This design was run with modified .lib files in place of the original ASAP7 PDK's. Gate delays, capacitances and power were changed (see the excerpt below), so these are not the results of the original ASAP7. The PDK's .lef, .gds and wire RC files are unchanged.

==> config.mk <==
export PLATFORM = asap7
export DESIGN_NAME = ex_muldiv_flat
export DESIGN_NICKNAME = d
export VERILOG_FILES = /design/src/rtl/muldiv_pkg.sv /design/src/rtl/ex_muldiv_if.sv /design/src/rtl/muldiv_signfix.sv /design/src/rtl/ex_muldiv.sv /design/src/flat_wrapper.sv
export SDC_FILE = /design/constraint.sdc
export NUM_CORES = 1
export LEC_CHECK = 0
export ABC_AREA = 1
export BC_NLDM_LIB_FILES = /design/modified/asap7sc7p5t_AO_RVT_FF_nldm_211120.lib /design/modified/asap7sc7p5t_INVBUF_RVT_FF_nldm_220122.lib /design/modified/asap7sc7p5t_OA_RVT_FF_nldm_211120.lib /design/modified/asap7sc7p5t_SIMPLE_RVT_FF_nldm_211120.lib /design/modified/asap7sc7p5t_SEQ_RVT_FF_nldm_220123.lib
export BUFFER_PORTS_ARGS = -buffer_cell BUFx2_ASAP7_75t_R
export CORE_ASPECT_RATIO = 0.5
export CORE_MARGIN = 1
export CORE_UTILIZATION = 30
export CORNER = BC
export CTS_BUF_LIST = BUFx2_ASAP7_75t_R BUFx4_ASAP7_75t_R BUFx8_ASAP7_75t_R
export DETAILED_ROUTE_END_ITERATION = 10
export SKIP_LAST_GASP = 1
export SLEW_MARGIN = 15
export SYNTH_ARGS = -nofsm -noshare
export SYNTH_HDL_FRONTEND = slang
export SYNTH_SLANG_ARGS = --single-unit
==> constraint.sdc <==
# times in ps, capacitances in fF
create_clock -name clk -period 430 [get_ports clk]
set_clock_uncertainty 15 [all_clocks]
set_input_delay 107.5 -clock clk [delete_from_list [all_inputs] [get_ports clk]]
set_output_delay 107.5 -clock clk [all_outputs]
set_load 1 [all_outputs]
==> src/rtl/muldiv_pkg.sv <==
// Shared encodings and defaults for the execute-stage multiply/divide unit.
package muldiv_pkg;

    localparam int DEF_WIDTH = 32;
    localparam int DEF_ITER  = DEF_WIDTH;

    localparam logic [1:0] OP_MULT  = 2'b00;
    localparam logic [1:0] OP_MULTU = 2'b01;
    localparam logic [1:0] OP_DIV   = 2'b10;
    localparam logic [1:0] OP_DIVU  = 2'b11;

    typedef enum logic [1:0] {
        ST_IDLE,
        ST_MUL,
        ST_DIV,
        ST_FIX
    } muldiv_state_e;

    function automatic logic op_is_signed(input logic [1:0] op);
        return (op == OP_MULT) || (op == OP_DIV);
    endfunction

    function automatic logic op_is_div(input logic [1:0] op);
        return (op == OP_DIV) || (op == OP_DIVU);
    endfunction

endpackage

==> src/rtl/ex_muldiv_if.sv <==
// Request/result bundle between the EX stage and the multiply/divide unit.
interface ex_muldiv_if #(
    parameter int WIDTH = 32
);
    logic             start;
    logic [1:0]       op;
    logic [WIDTH-1:0] rs_data;
    logic [WIDTH-1:0] rt_data;
    logic             flush;
    logic             hi_we;
    logic             lo_we;
    logic [WIDTH-1:0] wdata;
    logic             busy;
    logic             done;
    logic [WIDTH-1:0] hi;
    logic [WIDTH-1:0] lo;

    modport master (
        output start, op, rs_data, rt_data, flush, hi_we, lo_we, wdata,
        input  busy, done, hi, lo
    );

    modport slave (
        input  start, op, rs_data, rt_data, flush, hi_we, lo_we, wdata,
        output busy, done, hi, lo
    );
endinterface

==> src/rtl/muldiv_signfix.sv <==
// Conditional two's-complement negation: per-lane for operands and quotient/remainder,
// or across {a,b} as one double-width value for products.
module muldiv_signfix #(
    parameter int WIDTH = 32
) (
    input  logic [WIDTH-1:0] a,
    input  logic [WIDTH-1:0] b,
    input  logic             neg_a,
    input  logic             neg_b,
    input  logic             wide,
    output logic [WIDTH-1:0] out_a,
    output logic [WIDTH-1:0] out_b
);
    logic [2*WIDTH-1:0] joint;

    assign joint = neg_a ? -{a, b} : {a, b};

    always_comb begin
        out_a = neg_a ? -a : a;
        out_b = neg_b ? -b : b;
        if (wide) begin
            {out_a, out_b} = joint;
        end
    end
endmodule

==> src/rtl/ex_muldiv.sv <==
// Iterative multiply/divide unit holding HI/LO; one shift-add or restoring step per cycle.
// Define MULDIV_EARLY_OUT_EN to let multiplies stop once the remaining multiplier is zero.
module ex_muldiv
    import muldiv_pkg::*;
#(
    parameter int WIDTH = DEF_WIDTH,
    parameter int ITER  = WIDTH
) (
    input logic        clk,
    input logic        rst,
    ex_muldiv_if.slave bus
);
    localparam int CNT_W = (ITER > 1) ? $clog2(ITER) : 1;
`ifdef MULDIV_EARLY_OUT_EN
    localparam bit EARLY_OUT = 1'b1;
`else
    localparam bit EARLY_OUT = 1'b0;
`endif

    muldiv_state_e      state_reg;
    logic [CNT_W-1:0]   cnt_reg;
    logic [2*WIDTH-1:0] acc_reg;
    logic [2*WIDTH-1:0] mcand_reg;
    logic [WIDTH-1:0]   b_reg;
    logic [WIDTH-1:0]   hi_reg;
    logic [WIDTH-1:0]   lo_reg;
    logic               neg_hi_reg;
    logic               neg_lo_reg;
    logic               wide_reg;
    logic               dz_reg;
    logic               busy_reg;
    logic               done_reg;

    logic               neg_rs;
    logic               neg_rt;
    logic [WIDTH-1:0]   mag_rs;
    logic [WIDTH-1:0]   mag_rt;
    logic [WIDTH-1:0]   res_hi;
    logic [WIDTH-1:0]   res_lo;
    logic [2*WIDTH-1:0] mul_sum;
    logic [WIDTH:0]     div_shift;
    logic [WIDTH:0]     div_diff;
    logic [2*WIDTH-1:0] div_next;
    logic               last_step;
    logic               mul_exit;

    assign neg_rs = op_is_signed(bus.op) & bus.rs_data[WIDTH-1];
    assign neg_rt = op_is_signed(bus.op) & bus.rt_data[WIDTH-1];

    muldiv_signfix #(.WIDTH(WIDTH)) u_opnd_fix (
        .a(bus.rs_data), .b(bus.rt_data), .neg_a(neg_rs), .neg_b(neg_rt),
        .wide(1'b0), .out_a(mag_rs), .out_b(mag_rt)
    );

    muldiv_signfix #(.WIDTH(WIDTH)) u_res_fix (
        .a(acc_reg[2*WIDTH-1:WIDTH]), .b(acc_reg[WIDTH-1:0]),
        .neg_a(neg_hi_reg), .neg_b(neg_lo_reg),
        .wide(wide_reg), .out_a(res_hi), .out_b(res_lo)
    );

    // Multiply: multiplicand shifts left so the product is aligned at any exit point.
    assign mul_sum   = acc_reg + (b_reg[0] ? mcand_reg : '0);
    // Divide: acc holds {remainder, dividend bits still to be shifted in / quotient bits}.
    assign div_shift = {acc_reg[2*WIDTH-1:WIDTH], acc_reg[WIDTH-1]};
    assign div_diff  = div_shift - {1'b0, b_reg};
    assign div_next  = div_diff[WIDTH] ? {div_shift[WIDTH-1:0], acc_reg[WIDTH-2:0], 1'b0}
                                       : {div_diff[WIDTH-1:0],  acc_reg[WIDTH-2:0], 1'b1};
    assign last_step = (cnt_reg == CNT_W'(ITER - 1));
    assign mul_exit  = last_step || (EARLY_OUT && ((b_reg >> 1) == '0));

    always_ff @(posedge clk) begin
        if (rst) begin
            state_reg  <= ST_IDLE;
            cnt_reg    <= '0;
            acc_reg    <= '0;
            mcand_reg  <= '0;
            b_reg      <= '0;
            hi_reg     <= '0;
            lo_reg     <= '0;
            neg_hi_reg <= 1'b0;
            neg_lo_reg <= 1'b0;
            wide_reg   <= 1'b0;
            dz_reg     <= 1'b0;
            busy_reg   <= 1'b0;
            done_reg   <= 1'b0;
        end else begin
            done_reg <= 1'b0;
            case (state_reg)
                ST_IDLE: begin
                    if (bus.start && !bus.flush) begin
                        cnt_reg  <= '0;
                        busy_reg <= 1'b1;
                        b_reg    <= mag_rt;
                        if (op_is_div(bus.op)) begin
                            mcand_reg <= '0;
                            wide_reg  <= 1'b0;
                            state_reg <= ST_DIV;
                            if (bus.rt_data == '0) begin
                                // Result preloaded; the DIV cycle only passes it through.
                                acc_reg    <= {bus.rs_data, {WIDTH{1'b1}}};
                                neg_hi_reg <= 1'b0;
                                neg_lo_reg <= 1'b0;
                                dz_reg     <= 1'b1;
                            end else begin
                                acc_reg    <= {{WIDTH{1'b0}}, mag_rs};
                                neg_hi_reg <= neg_rs;
                                neg_lo_reg <= neg_rs ^ neg_rt;
                                dz_reg     <= 1'b0;
                            end
                        end else begin
                            acc_reg    <= '0;
                            mcand_reg  <= {{WIDTH{1'b0}}, mag_rs};
                            neg_hi_reg <= neg_rs ^ neg_rt;
                            neg_lo_reg <= neg_rs ^ neg_rt;
                            wide_reg   <= 1'b1;
                            dz_reg     <= 1'b0;
                            state_reg  <= (EARLY_OUT && (mag_rt == '0)) ? ST_FIX : ST_MUL;
                        end
                    end else if (!bus.start && !bus.flush) begin
                        if (bus.hi_we) hi_reg <= bus.wdata;
                        if (bus.lo_we) lo_reg <= bus.wdata;
                    end
                end
                ST_MUL: begin
                    if (bus.flush) begin
                        state_reg <= ST_IDLE;
                        busy_reg  <= 1'b0;
                    end else begin
                        acc_reg   <= mul_sum;
                        mcand_reg <= mcand_reg << 1;
                        b_reg     <= b_reg >> 1;
                        cnt_reg   <= cnt_reg + CNT_W'(1);
                        if (mul_exit) state_reg <= ST_FIX;
                    end
                end
                ST_DIV: begin
                    if (bus.flush) begin
                        state_reg <= ST_IDLE;
                        busy_reg  <= 1'b0;
                    end else if (dz_reg) begin
                        state_reg <= ST_FIX;
                    end else begin
                        acc_reg <= div_next;
                        cnt_reg <= cnt_reg + CNT_W'(1);
                        if (last_step) state_reg <= ST_FIX;
                    end
                end
                ST_FIX: begin
                    if (!bus.flush) begin
                        hi_reg   <= res_hi;
                        lo_reg   <= res_lo;
                        done_reg <= 1'b1;
                    end
                    state_reg <= ST_IDLE;
                    busy_reg  <= 1'b0;
                end
                default: begin
                    state_reg <= ST_IDLE;
                    busy_reg  <= 1'b0;
                end
            endcase
        end
    end

    assign bus.busy = busy_reg;
    assign bus.done = done_reg;
    assign bus.hi   = hi_reg;
    assign bus.lo   = lo_reg;
endmodule

==> src/flat_wrapper.sv <==
// flat-port wrapper written by rule: the top's interface ports become plain ports
module ex_muldiv_flat import muldiv_pkg::*;
#(
    parameter int WIDTH = DEF_WIDTH,
    parameter int ITER  = WIDTH
)
  (clk, rst, bus_start, bus_op, bus_rs_data, bus_rt_data, bus_flush, bus_hi_we, bus_lo_we, bus_wdata, bus_busy, bus_done, bus_hi, bus_lo);
  ex_muldiv_if #(.WIDTH(WIDTH)) bus_i ();
  input logic clk;
  input logic rst;
  input wire logic [$bits(bus_i.start)-1:0] bus_start;
  input wire logic [$bits(bus_i.op)-1:0] bus_op;
  input wire logic [$bits(bus_i.rs_data)-1:0] bus_rs_data;
  input wire logic [$bits(bus_i.rt_data)-1:0] bus_rt_data;
  input wire logic [$bits(bus_i.flush)-1:0] bus_flush;
  input wire logic [$bits(bus_i.hi_we)-1:0] bus_hi_we;
  input wire logic [$bits(bus_i.lo_we)-1:0] bus_lo_we;
  input wire logic [$bits(bus_i.wdata)-1:0] bus_wdata;
  output wire logic [$bits(bus_i.busy)-1:0] bus_busy;
  output wire logic [$bits(bus_i.done)-1:0] bus_done;
  output wire logic [$bits(bus_i.hi)-1:0] bus_hi;
  output wire logic [$bits(bus_i.lo)-1:0] bus_lo;
  assign bus_i.start = bus_start;
  assign bus_i.op = bus_op;
  assign bus_i.rs_data = bus_rs_data;
  assign bus_i.rt_data = bus_rt_data;
  assign bus_i.flush = bus_flush;
  assign bus_i.hi_we = bus_hi_we;
  assign bus_i.lo_we = bus_lo_we;
  assign bus_i.wdata = bus_wdata;
  assign bus_busy = bus_i.busy;
  assign bus_done = bus_i.done;
  assign bus_hi = bus_i.hi;
  assign bus_lo = bus_i.lo;
  ex_muldiv #(.WIDTH(WIDTH), .ITER(ITER)) u_core (.clk(clk), .rst(rst), .bus(bus_i));
endmodule
==> asap7_excerpts/config.mk <==
# From asap7/config.mk (excerpt)
# The design's config.mk overrides what is set with ?=.
export DONT_USE_CELLS          = *x1p*_ASAP7* *xp*_ASAP7*
export DONT_USE_CELLS          += SDF* ICG*
export IO_PLACER_H             ?= M4
export IO_PLACER_V             ?= M5
export MIN_ROUTING_LAYER       ?= M2
export MIN_CLK_ROUTING_LAYER   ?= M4
export MAX_ROUTING_LAYER       ?= M7
==> asap7_excerpts/tech.lef <==
# From asap7/lef/asap7_tech_1x_201209.lef (excerpt)
LAYER M2
  TYPE ROUTING ;
  DIRECTION HORIZONTAL ;
  WIDTH 0.018 ;
  PITCH 0.045 0.036 ;
END M2
LAYER M3
  TYPE ROUTING ;
  DIRECTION VERTICAL ;
  PITCH 0.036 ;
  WIDTH 0.018 ;
END M3
LAYER M4
  TYPE ROUTING ;
  DIRECTION HORIZONTAL ;
  PITCH 0.048 ;
  WIDTH 0.024 ;
END M4
LAYER M5
  TYPE ROUTING ;
  DIRECTION VERTICAL ;
  PITCH 0.048 ;
  WIDTH 0.024 ;
END M5
LAYER M6
  TYPE ROUTING ;
  DIRECTION HORIZONTAL ;
  PITCH 0.064 ;
  WIDTH 0.032 ;
END M6
LAYER M7
  TYPE ROUTING ;
  DIRECTION VERTICAL ;
  PITCH 0.064 ;
  WIDTH 0.032 ;
  TYPE ROUTING ;
  DIRECTION VERTICAL ;
END M7
# From asap7/lef/asap7sc7p5t_28_R_1x_220121a.lef (excerpt)
SITE asap7sc7p5t
  CLASS CORE ;
  SIZE 0.054 BY 0.270 ;
END asap7sc7p5t
==> asap7_excerpts/setRC.tcl <==
# From asap7/setRC.tcl (excerpt)
# Resistance in kohm and capacitance in fF, per um of wire. Final timing uses extracted values instead.
set_layer_rc -layer M2 -resistance 4.62311E-02 -capacitance 1.84542E-01
set_layer_rc -layer M3 -resistance 3.63251E-02 -capacitance 1.53955E-01
set_layer_rc -layer M4 -resistance 2.03083E-02 -capacitance 1.89434E-01
set_layer_rc -layer M5 -resistance 1.93005E-02 -capacitance 1.71593E-01
set_layer_rc -layer M6 -resistance 1.18619E-02 -capacitance 1.76146E-01
set_layer_rc -layer M7 -resistance 1.25311E-02 -capacitance 1.47030E-01
set_wire_rc -signal -resistance 3.23151E-02 -capacitance 1.73323E-01
set_wire_rc -clock -resistance 5.13971E-02 -capacitance 1.44549E-01
==> asap7_excerpts/modified/cells.lib <==
/* Modified .lib (not the original ASAP7 values) */
/* An excerpt, not the whole library; the values are the modified ones that the flow read. It holds,
   for a selection of cell families, the type with the most total area after synthesis (run 1). Some
   cells of the worst setup path after layout (run 1) are included. Some of that path's arcs have
   their delay table, with only the index points near the path's slews and loads. Where several
   tables fit an arc's edges, the slowest sets its delay; tables that set no delay on this path are
   left out. The other tables are samples, cut to their first index points. Units and nominal
   conditions, the same in each file, are given once. Everything else is left out. */
/* /design/modified/asap7sc7p5t_AO_RVT_FF_nldm_211120.lib (modified) */
library (asap7sc7p5t_AO_RVT_FF_nldm_211120) {
  delay_model : table_lookup;
  capacitive_load_unit (1,ff);
  leakage_power_unit : "1pW";
  time_unit : "1ps";
  voltage_unit : "1V";
  input_threshold_pct_fall : 50;
  input_threshold_pct_rise : 50;
  nom_voltage : 0.77;
  output_threshold_pct_fall : 50;
  output_threshold_pct_rise : 50;
  slew_lower_threshold_pct_fall : 10;
  slew_lower_threshold_pct_rise : 10;
  slew_upper_threshold_pct_fall : 90;
  slew_upper_threshold_pct_rise : 90;
  lu_table_template (delay_template_7x7_x1) {
    variable_1 : input_net_transition;
    variable_2 : total_output_net_capacitance;
  }
  cell (AO21x1_ASAP7_75t_R) {
    area : 0.08748;
    leakage_power () {
      value : 75.4539;
    }
    pin (Y) {
      direction : output;
      function : "(A1 * A2) + (B)";
      max_capacitance : 46.08;
    }
    pin (A1) {
      direction : input;
      capacitance : 0.719209;
    }
    pin (A2) {
      direction : input;
      capacitance : 0.735641;
    }
    pin (B) {
      direction : input;
      capacitance : 0.735977;
    }
  }
  cell (AOI221x1_ASAP7_75t_R) {
    area : 0.20412;
    pin (Y) {
      direction : output;
      function : "(!A1 * !B1 * !C) + (!A1 * !B2 * !C) + (!A2 * !B1 * !C) + (!A2 * !B2 * !C)";
      max_capacitance : 46.08;
      timing () {
        related_pin : "C";
        timing_sense : negative_unate;
        timing_type : combinational;
        when : "(A1 * !A2 * B1 * !B2)";
        cell_fall (delay_template_7x7_x1) {
          index_1 ("40, 80, 160, 320");
          index_2 ("0.72, 1.44, 2.88");
          values ( \
            "14.1911, 18.0844, 24.3973", \
            "18.6479, 23.6424, 31.8444", \
            "24.8747, 31.2332, 41.6855", \
            "33.6832, 41.9669, 55.7956" \
          );
        }
      }
    }
    pin (A1) {
      direction : input;
      capacitance : 1.13177;
    }
    pin (A2) {
      direction : input;
      capacitance : 1.07846;
    }
    pin (B1) {
      direction : input;
      capacitance : 1.13455;
    }
    pin (B2) {
      direction : input;
      capacitance : 1.08715;
    }
    pin (C) {
      direction : input;
      capacitance : 1.10588;
    }
  }
}
/* /design/modified/asap7sc7p5t_INVBUF_RVT_FF_nldm_220122.lib (modified) */
library (asap7sc7p5t_INVBUF_RVT_FF_nldm_211120) {
  lu_table_template (delay_template_7x7_x1) {
    variable_1 : input_net_transition;
    variable_2 : total_output_net_capacitance;
  }
  cell (BUFx2_ASAP7_75t_R) {
    area : 0.0729;
    leakage_power () {
      value : 141.775;
    }
    pin (Y) {
      direction : output;
      function : "A";
      max_capacitance : 92.16;
      timing () {
        related_pin : "A";
        timing_sense : positive_unate;
        timing_type : combinational;
        cell_rise (delay_template_7x7_x1) {
          index_1 ("5, 10");
          index_2 ("1.44, 2.88, 5.76");
          values ( \
            "7.57147, 8.93602, 11.3557", \
            "8.48125, 9.84232, 12.2634" \
          );
        }
      }
    }
    pin (A) {
      direction : input;
      capacitance : 0.68091;
    }
  }
  cell (INVx1_ASAP7_75t_R) {
    area : 0.04374;
    leakage_power () {
      value : 56.7522;
    }
    pin (Y) {
      direction : output;
      function : "!A";
      max_capacitance : 46.08;
      timing () {
        related_pin : "A";
        timing_sense : negative_unate;
        timing_type : combinational;
        cell_rise (delay_template_7x7_x1) {
          index_1 ("20, 40, 80, 160");
          index_2 ("11.52, 23.04, 46.08");
          values ( \
            "23.227, 41.2519, 77.4342", \
            "27.5284, 45.6254, 81.606", \
            "35.8161, 53.9769, 89.9316", \
            "48.3581, 70.5696, 107.339" \
          );
        }
      }
    }
    pin (A) {
      direction : input;
      capacitance : 0.929854;
    }
  }
}
/* /design/modified/asap7sc7p5t_OA_RVT_FF_nldm_211120.lib (modified) */
library (asap7sc7p5t_OA_RVT_FF_nldm_211120) {
  lu_table_template (delay_template_7x7_x1) {
    variable_1 : input_net_transition;
    variable_2 : total_output_net_capacitance;
  }
  power_lut_template (power_template_7x7_x1) {
    variable_1 : input_transition_time;
    variable_2 : total_output_net_capacitance;
  }
  cell (OA211x2_ASAP7_75t_R) {
    area : 0.11664;
    pin (Y) {
      direction : output;
      function : "(A1 * B * C) + (A2 * B * C)";
      max_capacitance : 92.16;
      timing () {
        related_pin : "B";
        timing_sense : positive_unate;
        timing_type : combinational;
        when : "(A1 * A2 * C)";
        cell_fall (delay_template_7x7_x1) {
          index_1 ("20, 40, 80");
          index_2 ("2.88, 5.76, 11.52");
          values ( \
            "19.2339, 21.8934, 26.3705", \
            "23.252, 25.9084, 30.3566", \
            "30.0152, 32.8014, 37.3227" \
          );
        }
      }
    }
    pin (A1) {
      direction : input;
      capacitance : 0.784691;
    }
    pin (A2) {
      direction : input;
      capacitance : 0.827108;
    }
    pin (B) {
      direction : input;
      capacitance : 0.633675;
    }
    pin (C) {
      direction : input;
      capacitance : 0.648528;
    }
  }
  cell (OA21x2_ASAP7_75t_R) {
    area : 0.10206;
    leakage_power () {
      value : 190.613;
    }
    pin (Y) {
      direction : output;
      function : "(A1 * B) + (A2 * B)";
      max_capacitance : 92.16;
      internal_power () {
        related_pin : "B";
        when : "(!A1 * A2)";
        rise_power (power_template_7x7_x1) {
          index_1 ("5, 10");
          index_2 ("1.44, 2.88, 5.76");
          values ( \
            "0.185724, 0.194319, 0.203897", \
            "0.180677, 0.188702, 0.198789" \
          );
        }
      }
    }
    pin (A1) {
      direction : input;
      capacitance : 0.896618;
    }
    pin (A2) {
      direction : input;
      capacitance : 0.94031;
    }
    pin (B) {
      direction : input;
      capacitance : 0.922665;
    }
  }
}
/* /design/modified/asap7sc7p5t_SIMPLE_RVT_FF_nldm_211120.lib (modified) */
library (asap7sc7p5t_SIMPLE_RVT_FF_nldm_250407) {
  lu_table_template (delay_template_7x7) {
    variable_1 : input_net_transition;
    variable_2 : total_output_net_capacitance;
  }
  power_lut_template (power_template_7x7) {
    variable_1 : input_transition_time;
    variable_2 : total_output_net_capacitance;
  }
  cell (AND2x2_ASAP7_75t_R) {
    area : 0.08748;
    cell_leakage_power : 154.448;
    leakage_power () {
      value : 154.448;
    }
    pin (Y) {
      direction : output;
      function : "(A * B)";
      max_capacitance : 92.16;
      timing () {
        related_pin : "A";
        timing_sense : positive_unate;
        timing_type : combinational;
        cell_rise (delay_template_7x7) {
          index_1 ("5, 10");
          index_2 ("1.44, 2.88, 5.76");
          values ( \
            "8.64928, 10.1303, 12.6851", \
            "9.2266, 10.7062, 13.2576" \
          );
        }
      }
    }
    pin (A) {
      direction : input;
      capacitance : 0.689943;
    }
    pin (B) {
      direction : input;
      capacitance : 0.703953;
    }
  }
  cell (MAJx2_ASAP7_75t_R) {
    area : 0.13122;
    cell_leakage_power : 215.784;
    leakage_power () {
      value : 215.784;
    }
    pin (Y) {
      direction : output;
      function : "(A * B) + (A * C) + (B * C)";
      max_capacitance : 92.16;
      timing () {
        related_pin : "A";
        timing_sense : positive_unate;
        timing_type : combinational;
        cell_rise (delay_template_7x7) {
          index_1 ("5, 10");
          index_2 ("1.44, 2.88, 5.76");
          values ( \
            "12.5593, 14.5024, 17.8265", \
            "13.6509, 15.591, 18.907" \
          );
        }
      }
    }
    pin (A) {
      direction : input;
      capacitance : 0.864717;
    }
    pin (B) {
      direction : input;
      capacitance : 1.63842;
    }
    pin (C) {
      direction : input;
      capacitance : 1.41095;
    }
  }
  cell (NAND2x1_ASAP7_75t_R) {
    area : 0.08748;
    cell_leakage_power : 64.9903;
    leakage_power () {
      value : 64.9903;
    }
    pin (Y) {
      direction : output;
      function : "(!A) + (!B)";
      max_capacitance : 46.08;
      timing () {
        related_pin : "A";
        timing_sense : negative_unate;
        timing_type : combinational;
        cell_rise (delay_template_7x7) {
          index_1 ("5, 10, 20");
          index_2 ("0.72, 1.44");
          values ( \
            "5.11826, 6.43975", \
            "6.20003, 7.52941", \
            "8.11424, 9.69599" \
          );
        }
      }
    }
    pin (A) {
      direction : input;
      capacitance : 1.45662;
    }
    pin (B) {
      direction : input;
      capacitance : 1.45874;
    }
  }
  cell (NOR2x1_ASAP7_75t_R) {
    area : 0.08748;
    cell_leakage_power : 72.9379;
    leakage_power () {
      value : 72.9379;
    }
    pin (Y) {
      direction : output;
      function : "(!A * !B)";
      max_capacitance : 46.08;
      timing () {
        related_pin : "B";
        timing_sense : negative_unate;
        timing_type : combinational;
        cell_fall (delay_template_7x7) {
          index_1 ("80, 160");
          index_2 ("2.88, 5.76, 11.52");
          values ( \
            "14.2222, 20.4498, 29.9518", \
            "18.4685, 26.6364, 39.2274" \
          );
        }
      }
      internal_power () {
        related_pin : "B";
        rise_power (power_template_7x7) {
          index_1 ("5, 10, 20");
          index_2 ("0.72, 1.44");
          values ( \
            "0.413772, 0.423334", \
            "0.40314, 0.41107", \
            "0.401261, 0.405285" \
          );
        }
      }
    }
    pin (A) {
      direction : input;
      capacitance : 1.25286;
    }
    pin (B) {
      direction : input;
      capacitance : 1.26982;
    }
  }
  cell (OR2x2_ASAP7_75t_R) {
    area : 0.08748;
    cell_leakage_power : 163.402;
    leakage_power () {
      value : 163.402;
    }
    pin (Y) {
      direction : output;
      function : "(A) + (B)";
      max_capacitance : 92.16;
      timing () {
        related_pin : "A";
        timing_sense : positive_unate;
        timing_type : combinational;
        cell_rise (delay_template_7x7) {
          index_1 ("5, 10");
          index_2 ("1.44, 2.88");
          values ( \
            "8.85589, 10.3162", \
            "9.82353, 11.28" \
          );
        }
      }
    }
    pin (A) {
      direction : input;
      capacitance : 0.585601;
    }
    pin (B) {
      direction : input;
      capacitance : 0.583483;
    }
  }
  cell (XOR2x2_ASAP7_75t_R) {
    area : 0.16038;
    cell_leakage_power : 223.962;
    leakage_power () {
      value : 223.962;
    }
    pin (Y) {
      direction : output;
      function : "(A * !B) + (!A * B)";
      max_capacitance : 92.16;
      timing () {
        related_pin : "A";
        timing_sense : non_unate;
        timing_type : combinational;
        cell_rise (delay_template_7x7) {
          index_1 ("5, 10");
          index_2 ("1.44, 2.88, 5.76");
          values ( \
            "23.0015, 25.5757, 29.9579", \
            "24.4626, 27.0409, 31.4222" \
          );
        }
      }
    }
    pin (A) {
      direction : input;
      capacitance : 1.34437;
    }
    pin (B) {
      direction : input;
      capacitance : 1.46035;
    }
  }
}
/* /design/modified/asap7sc7p5t_SEQ_RVT_FF_nldm_220123.lib (modified) */
library (asap7sc7p5t_SEQ_RVT_FF_nldm_220123) {
  lu_table_template (delay_template_7x7) {
    variable_1 : input_net_transition;
    variable_2 : total_output_net_capacitance;
  }
  power_lut_template (passive_power_template_7x1) {
    variable_1 : input_transition_time;
  }
  cell (DFFHQNx1_ASAP7_75t_R) {
    area : 0.2916;
    leakage_power () {
      value : 283.312;
    }
    pin (QN) {
      direction : output;
      function : "IQN";
      max_capacitance : 46.08;
      timing () {
        related_pin : "CLK";
        timing_sense : non_unate;
        timing_type : rising_edge;
        cell_rise (delay_template_7x7) {
          index_1 ("5, 10");
          index_2 ("5.76, 11.52, 23.04, 46.08");
          values ( \
            "33.5722, 43.9451, 63.7092, 102.903", \
            "34.586, 44.9675, 64.7241, 103.911" \
          );
        }
      }
    }
    pin (CLK) {
      direction : input;
      capacitance : 0.652512;
      internal_power () {
        when : "(!D * !QN)";
        fall_power (passive_power_template_7x1) {
          index_1 ("5, 10");
          values ( \
            "0.642345, 0.63716" \
          );
        }
      }
    }
    pin (D) {
      direction : input;
      capacitance : 0.776687;
    }
    ff (IQN,IQNN) {
      clocked_on : "CLK";
      next_state : "!D";
    }
  }
}
The following results are with the modified .lib, not the original.
; ---- Cells and area after synthesis (run 1), for the excerpt's cell types
[synth_cells_by_type]
columns = cell_type, count, area_um2
row1 = NOR2x1, 791, 69.197
row2 = DFFHQNx1, 237, 69.109
row3 = OA21x2, 397, 40.518
row4 = AND2x2, 279, 24.407
row5 = NAND2x1, 270, 23.620
row6 = INVx1, 530, 23.182
row7 = AO21x1, 194, 16.971
row8 = BUFx2, 148, 10.789
row9 = XOR2x2, 40, 6.415
row10 = OA211x2, 27, 3.149
row11 = OR2x2, 30, 2.624
row12 = AOI221x1, 6, 1.225
row13 = MAJx2, 8, 1.050
row14 = types not in the excerpt (35), 1003, 124.586
row15 = total, 3960, 416.842

; ---- Cell delays on the worst setup path of the routed design (run 1)
; With extracted wires. A load is pins plus wire; the timer also models wire resistance, so a delay can differ from the table's value at that load.
[layout_path_start]
path_type = register -> register
launch_clock_arrival_ps = 39.2
[layout_arcs]
columns = cell_type, arc, edges, input_wire_delay_ps, in_slew_ps, fanout, load_cap_fF, arc_delay_ps
row1 = DFFHQNx1, CLK to QN, rise to rise, 0.0, 7.8, 11, 14.19, 47.9
row2 = INVx1, A to Y, rise to fall, 1.0, 61.9, 4, 5.17, 17.6
row3 = NOR2x1, B to Y, fall to rise, 0.5, 24.3, 16, 24.83, 29.2
row4 = NOR2x1, B to Y, rise to fall, 9.8, 95.0, 5, 5.09, 19.6
row5 = OA211x2, B to Y, fall to fall, 1.1, 26.7, 2, 5.14, 21.6
row6 = OA21x2, B to Y, fall to fall, 2.4, 15.2, 33, 35.42, 22.0
row7 = INVx1, A to Y, fall to rise, 17.5, 78.8, 32, 33.04, 57.8
row8 = AOI221x1, C to Y, rise to fall, 23.8, 150.7, 1, 1.24, 28.6
row9 = AOI211x1, B to Y, fall to rise, 0.1, 49.7, 1, 0.91, 15.8
[layout_path_end]
arrival_ps = 355.4
t_required_ps = 446.1
setup_slack_ps = 90.7

The following results are with the modified .lib, not the original.
==> results.rst, run 1 <==
.. list-table::
   :header-rows: 1

   * - Metric
     - Value
   * - Clock root buffer
     - BUFx8
   * - Pre-CTS setup slack
     - 86.7 ps
   * - Endpoints failing hold
     - 0
   * - Internal power consumption
     - about 1.7 mW
   * - Post-detailed-route count of antenna-violating nets
     - 0
   * - Most common cell after layout, fill and taps aside
     - NOR2x1
   * - Top library cells by usage in the layout, fill and taps aside
     - 790 x NOR2x1, 527 x INVx1, 397 x OA21x2
   * - Floorplan row count
     - 97
   * - Standard cell area after detailed placement
     - 423 um2
   * - Final cell count without fillers
     - 4,303
   * - CTS tree
     - built
   * - Routed wl M3
     - between 5 and 6 mm
   * - Overall fraction of global-route tracks in use
     - between 10% and 20%
   * - Diodes inserted
     - 0
   * - Total number of H-tree levels
     - 1
   * - Leading post-synthesis cells by cell area
     - NOR2x1 17%, DFFHQNx1 17%, OA21x2 9.7%
   * - M2 Routed Length
     - 5.62 mm
   * - Average vias per placed instance
     - 7.83
   * - Clk buf depth
     - 3
   * - Area Growth Syn to Fin
     - 3.31%
   * - Largest net degree at the start of global routing
     - 112
   * - Drt first pass iters
     - 4
   * - CTS-repair resized insts
     - 0
   * - Worst-path clk slew
     - 8 ps
   * - Launching element type of the critical path
     - flop
   * - Number of clock sinks seen by CTS
     - approximately 240
   * - Post-Place Cells
     - 4,249
   * - Post-layout minimum cycle time
     - around 340 ps
   * - Arrival time at the worst endpoint
     - 355 ps
   * - Post-synthesis net count
     - 4,066
   * - Final worst-path setup slack
     - ~91 ps
   * - Clock group share of total power
     - 21.3%
   * - DRT iter0 DRCs
     - between 400 and 500
   * - Switching power as a share of total power
     - 51.5%
   * - Routability Congestion
     - 0.621
   * - RSZ-0062 raised after global routing
     - no
   * - FMAX
     - 2950 MHz
   * - Number of synthesis warnings
     - 1
   * - Count of different cell masters after synthesis
     - 48
   * - Cell taking the most area after synthesis
     - NOR2x1
   * - Number of slew-limit violations in the final report
     - 0
   * - Headroom to the max-slew limit
     - 3.89%
   * - Endpoint class of the critical path
     - flop
   * - Post-route clock period utilization
     - 78.9%
   * - Routed wire length on M4
     - between 1.5 and 2 mm
   * - Most used DFF post-synth
     - DFFHQNx1
   * - FFs w/ async S/R, synth
     - 0%
   * - Starting density of the core
     - a little under a third
   * - Global-route wire length before repair
     - approximately 19 mm
   * - TritonCTS buffer count
     - 29
   * - Core region area
     - 1380 um2
   * - Total wire length
     - approximately 13 mm
   * - Type of the tightest min-delay check
     - flop to flop
   * - Cell count after synthesis
     - between 3,000 and 4,000
   * - Crit Path Max Fanout
     - 33
   * - Total power per unit cell area
     - 8030 nW/um2
   * - Number of max-capacitance violations reported
     - 0
   * - Least-Margin Pin Slew
     - 308 ps
   * - Number of nets in the layout
     - 4,094
   * - Design area
     - 431 um2
   * - Switching power total
     - between 1.5 and 2 mW
   * - DRC violations left
     - 0
   * - Leftover overflow at the end of global routing
     - 0
   * - Fraction of final layout cells with drive strength greater than 1
     - 29.9%
   * - Leakage
     - 430 nW
   * - Die span in y
     - 28.4 um
   * - Final-report setup violation count
     - 0
   * - Hold-fix buffers, CTS
     - 0
   * - WS Path Type
     - flop to flop
   * - Placed wire-length estimate
     - 11.3 mm
   * - Via count of the first global-routing pass
     - 29,244
   * - Total Negative Setup Slacks
     - 0 ps
   * - Number of setup buffers added after CTS
     - 0
   * - Share of the synthesized area in the top cell type
     - between 10% and 20%
   * - Floorplan die area
     - 1550 um2
   * - Status
     - complete, no violations
   * - Flops & latches, synth
     - 237
   * - Sequential area share after synthesis
     - 16.6%
   * - Boundary Pins
     - 170
   * - Part of the power in registers
     - 28.5%
   * - Syn_area_per_cell
     - roughly 0.11 um2
   * - Combinational group share of total power
     - approximately 50%
   * - Insertion delay of the later-clocked pin in the worst-skew pair
     - between 40 and 50 ps
   * - Width of the die
     - 54.7 um
   * - Netlist area before placement
     - approximately 420 um2
   * - Wirelength per Cell
     - 3.11 um
   * - Port Buffer Count
     - 169
   * - VDD IR-drop max
     - between 3 and 4 mV
   * - Critical path data required time
     - 446 ps
   * - Vias
     - between 30,000 and 40,000
-- synth_stat cells, types with 3 or more instances --
master / instances
OR4x1: 14
OA22x2: 8
NOR2x1: 791
AND2x4: 6
AOI221x1: 6
INVx1: 530
AO21x1: 194
OAI21x1: 305
OR2x2: 30
AND5x1: 9
AO32x1: 4
AO221x1: 3
BUFx4f: 6
OA211x2: 27
OR5x1: 4
AND4x1: 27
INVx3: 5
NOR3x1: 124
BUFx2: 148
AO22x1: 32
NOR2x2: 67
BUFx12f: 7
AND3x1: 122
OAI22x1: 8
OR3x1: 11
NOR3x2: 9
NAND2x2: 24
MAJx2: 8
XOR2x2: 40
DFFHQNx1: 237
BUFx6f: 16
XOR2x1: 6
AOI211x1: 13
AND2x2: 279
XNOR2x2: 11
OA21x2: 397
AOI21x1: 92
INVx2: 33
NAND2x1: 270
BUFx3: 18
NAND3x1: 9
-- power groups by stage --
stage | clock, mW | sequential, mW | combinational (mW)
after floorplan | 0 | 0.900 | 1.63
after global placement | 0 | 0.997 | 1.71
after detailed placement | 0 | 0.998 | 1.72
after CTS | 0.738 | 0.983 | 1.72
after global routing | 0.769 | 0.988 | 1.80
final | 0.737 | 0.987 | 1.73
-- through the flow --
| stage | util (%) | hold WS, ps | power (mW) |
|---|---|---|---|
| 2_1_floorplan | - | 12.8 | 2.53 |
| 3_3_place_gp | 30.7 | 13.4 | 2.70 |
| 3_5_place_dp | 30.7 | 13.7 | 2.72 |
| 4_1_cts | 31.2 | 14.1 | 3.44 |
| 5_1_grt | 31.2 | 15.4 | 3.55 |
| 6_report | 31.2 | 14.4 | 3.46 |
-- final cells by class --
type	instances	area [um2]
inverter	568	25.5
multi-input combinational	2960	305
timing repair buffer	192	15.0
clock inverter	7	0.467
fill	6638	948
tap	293	8.54
clock buffer	46	6.93
sequential	237	69.1
-- cells by family (layout without fill, tap and decap cells) --
family	count (synthesis)	after routing	synth area share, %
flops	237	237	16.6
xor+xnor	58	58	2.26
compound gates	1092	1092	28.4
simple gates	1800	1800	42.2
buf+inv	763	813	10.2
fa+ha+maj	10	10	0.350
-- worst max-delay path, cell delays in order (launching register included) --
cell and delay (ps):
DFFHQNx1 48, INVx1 18, NOR2x1 29, NOR2x1 20, OA211x2 22, OA21x2 22
INVx1 58, AOI221x1 29, AOI211x1 16
-- worst paths after layout --
path                             from                end  slack (ps)  cells past startpoint
hold / removal      u_core.cnt_reg[1]  u_core.cnt_reg[1]          14                      2
hold reg to reg     u_core.cnt_reg[1]  u_core.cnt_reg[1]          14                      2
setup reg to reg  u_core.state_reg[0]   u_core.bus.lo[5]          91                      8
setup / recovery  u_core.state_reg[0]   u_core.bus.lo[5]          91                      8
-- metal layers --
layer / global-route usage, % / part of all wire (%)
M5: 1.49 / 2.5
M7: 0 / 0
M4: 3.90 / 12
M6: 0 / 0
M3: 18.5 / 43
M2: 25.3 / 42
Power figures use the tool's default switching activity.
==> run 2: changes to the inputs <==
Clock period 430 ps to 328 ps, I/O delays scaled along.
The following results are with the modified .lib, not the original.
==> results.rst, run 2 (synthesized netlist as in run 1, its figures left out) <==
.. list-table::
   :header-rows: 1

   * - Metric
     - Value
   * - Endpoint class of the critical path
     - flop
   * - Most common cell after layout, fill and taps aside
     - NOR2x1
   * - FMAX
     - 3730 MHz
   * - Arrival time at the worst endpoint
     - 286 ps
   * - Area Growth Syn to Fin
     - 4.04%
   * - Total Negative Setup Slacks
     - 0 ps
   * - Number of max-capacitance violations reported
     - 0
   * - Overall fraction of global-route tracks in use
     - 10.1%
   * - Insertion delay of the later-clocked pin in the worst-skew pair
     - 44 ps
   * - Status
     - complete, no violations
   * - Total number of H-tree levels
     - 1
   * - Headroom to the max-slew limit
     - 16.4%
   * - Post-route clock period utilization
     - 81.7%
   * - Number of clock sinks seen by CTS
     - 237
   * - Routability Congestion
     - approximately 0.65
   * - CTS-repair resized insts
     - 0
   * - Via count of the first global-routing pass
     - a little under 30,000
   * - DRT iter0 DRCs
     - 543
   * - Reg-to-reg critical path endpoint
     - u_core.acc_reg[53]
   * - CTS tree
     - built
   * - Boundary Pins
     - 170
   * - Final-report setup violation count
     - 0
   * - Largest net degree at the start of global routing
     - roughly 110
   * - Floorplan die area
     - 1550 um2
   * - Top library cells by usage in the layout, fill and taps aside
     - 790 x NOR2x1, 527 x INVx1, 397 x OA21x2
   * - Width of the die
     - 54.7 um
   * - Post-detailed-route count of antenna-violating nets
     - 0
   * - Placed wire-length estimate
     - 11.5 mm
   * - Drt first pass iters
     - 6
   * - Die span in y
     - 28.4 um
   * - Leakage
     - 435 nW
   * - Worst-path clk slew
     - 8 ps
   * - Number of slew-limit violations in the final report
     - 0
   * - Total wire length
     - 13.6 mm
   * - Critical Path Sink
     - u_core.acc_reg[53]
   * - Number of nets in the layout
     - between 4,000 and 5,000
   * - Wirelength per Cell
     - 3.14 um
   * - Internal reg-to-reg setup slack
     - approximately 60 ps
   * - Endpoints failing hold
     - 0
   * - VDD IR-drop max
     - 4.79 mV
   * - Number of setup buffers added after CTS
     - 0
   * - Critical path data required time
     - 346 ps
   * - Average vias per placed instance
     - 7.89
   * - RSZ-0062 raised after global routing
     - no
   * - Launching element type of the critical path
     - flop
   * - Port Buffer Count
     - about 170
   * - Global-route wire length before repair
     - 18.8 mm
   * - Clk buf depth
     - 3
   * - Worst reg2reg path startpoint
     - u_core.acc_reg[31]
   * - Launching instance or port of the critical path
     - u_core.acc_reg[31]
   * - PnR Total Power
     - 4.60 mW
   * - Number of cells traversed by the worst register-to-register path
     - 19
   * - Hold-fix buffers, CTS
     - 0
   * - Starting density of the core
     - 30.2%
   * - Diodes inserted
     - 0
   * - Floorplan row count
     - a little under 100
   * - Crit Path Max Fanout
     - 29
   * - TritonCTS buffer count
     - 31
   * - Post-layout minimum cycle time
     - 268 ps
   * - DRC violations left
     - 0
   * - Fraction of final layout cells with drive strength greater than 1
     - 30.4%
   * - Type of the tightest min-delay check
     - flop to flop
   * - Least-Margin Pin Slew
     - ~270 ps
   * - Vias
     - 34,163
   * - Leftover overflow at the end of global routing
     - 0
   * - Clock root buffer
     - BUFx8
   * - WS Path Type
     - flop to flop
   * - Core region area
     - approximately 1400 um2
   * - Total power per unit cell area
     - 10,600 nW/um2
-- run 2: final cells by class --
class / count / area, um2
repair buffers: 219 / 17.5
clock buffers: 44 / 7.19
well taps: 293 / 8.54
fillers: 6623 / 945
multi-input cells: 2960 / 305
flip-flops and latches: 237 / 69.1
inverters: 568 / 25.5
clock inverters: 10 / 0.700
-- run 2: through the flow --
step | instance area (um2) | hold slack [ps] | cells | setup WS, ps | util [%]
6_report | 434 | 14.7 | 4331 | 60.1 | 31.5
5_1_grt | 434 | 15.3 | 4331 | 54.6 | 31.5
4_1_cts | 433 | 14.6 | 4329 | 65.8 | 31.4
3_5_place_dp | 425 | 14.1 | 4275 | 40.9 | 30.8
3_3_place_gp | 425 | 13.6 | 4275 | 42.3 | 30.8
2_1_floorplan | 417 | 12.8 | 3960 | 89.3 | -
-- run 2: worst min path at each step --
stage / slack (ps) / endpoint / startpoint / cells past startpoint
2_1_floorplan: 13 / u_core.neg_lo_reg / u_core.neg_lo_reg / 2
5_1_grt: 15 / u_core.cnt_reg[1] / u_core.cnt_reg[1] / 2
4_1_cts: 15 / u_core.cnt_reg[1] / u_core.cnt_reg[1] / 2
6_report: 15 / u_core.cnt_reg[1] / u_core.cnt_reg[1] / 2
3_3_place_gp: 14 / u_core.cnt_reg[1] / u_core.cnt_reg[1] / 2
3_5_place_dp: 14 / u_core.cnt_reg[1] / u_core.cnt_reg[1] / 2
-- run 2: critical path: stages (launching register included) --
cell and delay, ps:
DFFHQNx1 41, INVx1 18, NOR2x2 8, FAx1 11, INVx1 9, NOR3x1 10, NOR2x1 7, NOR2x1 5
NOR2x1 10, NOR2x2 7, NOR2x2 6, NOR2x2 7, NOR2x2 6, NOR2x1 6, NOR2x2 29, BUFx3 18
NOR3x1 7, OAI21x1 6, NOR2x1 5, NOR2x1 4
-- run 2: metal layers --
metal	wire length (um)	track usage, %	vias up
M1	-	-	12841
M2	5750	26.3	18773
M3	5790	18.3	2282
M4	1690	3.45	265
M5	369	1.67	2
M6	0	0	0
M7	0	0	-
-- run 2: power by group --
part           switching, mW  internal [mW]  leakage, nW
combinational           1.63          0.676          352
sequential             0.200           1.08         72.7
clock                  0.531          0.474         10.8
==> run 3: changes to the inputs <==
Clock period 328 ps to 270 ps, I/O delays scaled along.
The following results are with the modified .lib, not the original.
==> results.rst, run 3 (synthesized netlist as in run 1, its figures left out) <==
.. list-table::
   :header-rows: 1

   * - Metric
     - Value
   * - Status
     - complete, no violations
   * - Largest net degree at the start of global routing
     - 49
   * - Post-layout minimum cycle time
     - 259 ps
   * - TritonCTS buffer count
     - 29
   * - Launching element type of the critical path
     - flop
   * - Area Growth Syn to Fin
     - 5.12%
   * - Switching power as a share of total power
     - between 50% and 60%
   * - Number of nets in the layout
     - 4,171
   * - Type of the tightest min-delay check
     - flop to flop
   * - Worst-path clk slew
     - 8 ps
   * - Via count of the first global-routing pass
     - around 30,000
   * - Drt first pass iters
     - 4
   * - Clock group share of total power
     - between 20% and 30%
   * - Leakage
     - 445 nW
   * - Least-Margin Pin Slew
     - around 170 ps
   * - Diodes inserted
     - 0
   * - Post-detailed-route count of antenna-violating nets
     - 0
   * - Switching power total
     - 2.88 mW
   * - Total Negative Setup Slacks
     - 0 ps
   * - Die span in y
     - 28.4 um
   * - Internal power consumption
     - roughly 2.7 mW
   * - FMAX
     - between 3000 and 4000 MHz
   * - Final worst-path setup slack
     - 11.3 ps
   * - Core region area
     - 1380 um2
   * - Most common cell after layout, fill and taps aside
     - NOR2x1
   * - Top library cells by usage in the layout, fill and taps aside
     - 790 x NOR2x1, 527 x INVx1, 397 x OA21x2
   * - CTS-repair resized insts
     - 0
   * - Fill cells
     - between 6,000 and 7,000
   * - Insertion delay of the later-clocked pin in the worst-skew pair
     - around 43 ps
   * - Number of setup buffers added after CTS
     - 0
   * - Storage cell area
     - a little under 70 um2
   * - Wirelength per Cell
     - approximately 3.1 um
   * - Multi-input gate area in the final layout
     - 305 um2
   * - Port Buffer Count
     - 169
   * - Fraction of final layout cells with drive strength greater than 1
     - 31.2%
   * - DRT iter0 DRCs
     - 493
   * - Post-route clock period utilization
     - 95.8%
   * - Global-route wire length before repair
     - 19.1 mm
   * - Endpoints failing hold
     - 0
   * - CTS tree
     - built
   * - Number of slew-limit violations in the final report
     - 0
   * - Floorplan die area
     - 1550 um2
   * - Clock root buffer
     - BUFx8
   * - Routability Congestion
     - between 0.6 and 0.7
   * - Clk buf depth
     - 3
   * - Pre-CTS setup slack
     - around 12 ps
   * - VDD IR-drop max
     - 5.66 mV
   * - Floorplan row count
     - 97
   * - Endpoint class of the critical path
     - flop
   * - Total number of H-tree levels
     - 1
   * - Average vias per placed instance
     - about 8
   * - Placed wire-length estimate
     - 11.7 mm
   * - Final-report setup violation count
     - 0
   * - Crit Path Max Fanout
     - 31
   * - Headroom to the max-slew limit
     - 45.8%
   * - Starting density of the core
     - 30.2%
   * - Width of the die
     - between 50 and 60 um
   * - WS Path Type
     - flop to flop
   * - Part of the power in registers
     - 26.6%
   * - Total wire length
     - 13.7 mm
   * - Total power per unit cell area
     - between 10,000 and 15,000 nW/um2
   * - Vias
     - 34,442
   * - RSZ-0062 raised after global routing
     - no
   * - DRC violations left
     - 0
   * - Number of max-capacitance violations reported
     - 0
   * - Boundary Pins
     - 170
   * - Overall fraction of global-route tracks in use
     - 10.3%
   * - Combinational group share of total power
     - 52.0%
   * - Hold-fix buffers, CTS
     - 0
   * - Number of clock sinks seen by CTS
     - 237
   * - Arrival time at the worst endpoint
     - 279 ps
   * - Critical path data required time
     - 290 ps
   * - Leftover overflow at the end of global routing
     - 0
run 3: cell count changes in the layout (fill, tap and decap cells not counted), sizes merged:
cell  change
BUF      +50
INV       -2
run 3: power groups by stage:
stage,registers [mW],logic [mW],clock network (mW)
floorplan,1.43,2.60,0
global placement,1.51,2.88,0
detailed placement,1.51,2.89,0
CTS,1.49,2.90,1.20
global route,1.50,3.01,1.25
finish,1.49,2.92,1.20
run 3: path summary, 6_finish.rpt:
| kind | from | endpoint | slack, ps | cells after the start |
|---|---|---|---|---|
| worst max-delay path | u_core.b_reg[0] | u_core.acc_reg[53] | 11 | 15 |
| worst min-delay path | u_core.cnt_reg[1] | u_core.cnt_reg[1] | 15 | 2 |
| worst max register to register | u_core.b_reg[0] | u_core.acc_reg[53] | 11 | 15 |
| worst min register to register | u_core.cnt_reg[1] | u_core.cnt_reg[1] | 15 | 2 |
run 3: layer usage:
metal / vias to the layer above / GRT usage (%) / wire length [um]
M3: 2303 / 18.9 / 5910
M7: - / 0 / 0
M2: 18932 / 25.5 / 5550
M6: 0 / 0 / 8
M4: 260 / 4.18 / 1850
M5: 10 / 1.80 / 403
M1: 12937 / - / -
run 3: through the flow:
stage          cell area [um2]  instances  total power, mW  utilization (%)  hold slack [ps]
2_1_floorplan              417       3960             4.04                -             12.8
3_3_place_gp               431       4327             4.39             31.2             13.5
3_5_place_dp               431       4327             4.41             31.2             14.2
4_1_cts                    438       4379             5.59             31.8             14.5
5_1_grt                    438       4379             5.76             31.8             15.7
6_report                   438       4379             5.61             31.8             14.6
run 3: critical path, stage by stage, from the launching register on:
cell and delay [ps]:
DFFHQNx2 49, BUFx24 18, NOR3x1 21, NOR2x1 14, NAND2x1 11, NOR2x1 9
INVx1 6, OAI21x1 6, NOR2x1 8, OA21x2 15, NOR2x1 6, NOR3x1 9
AND2x2 11, NOR2x1 7, NOR2x1 6, NOR2x1 4
run 3: final cells by class:
| class | count | share of cell area, % |
|---|---|---|
| Multi-Input combinational cell | 2960 | 69.6 |
| Clock buffer | 44 | 1.62 |
| Inverter | 568 | 5.82 |
| Timing Repair Buffer | 269 | 5.09 |
| Tap cell | 293 | 1.95 |
| Clock inverter | 8 | 0.120 |
| Sequential cell | 237 | 15.8 |
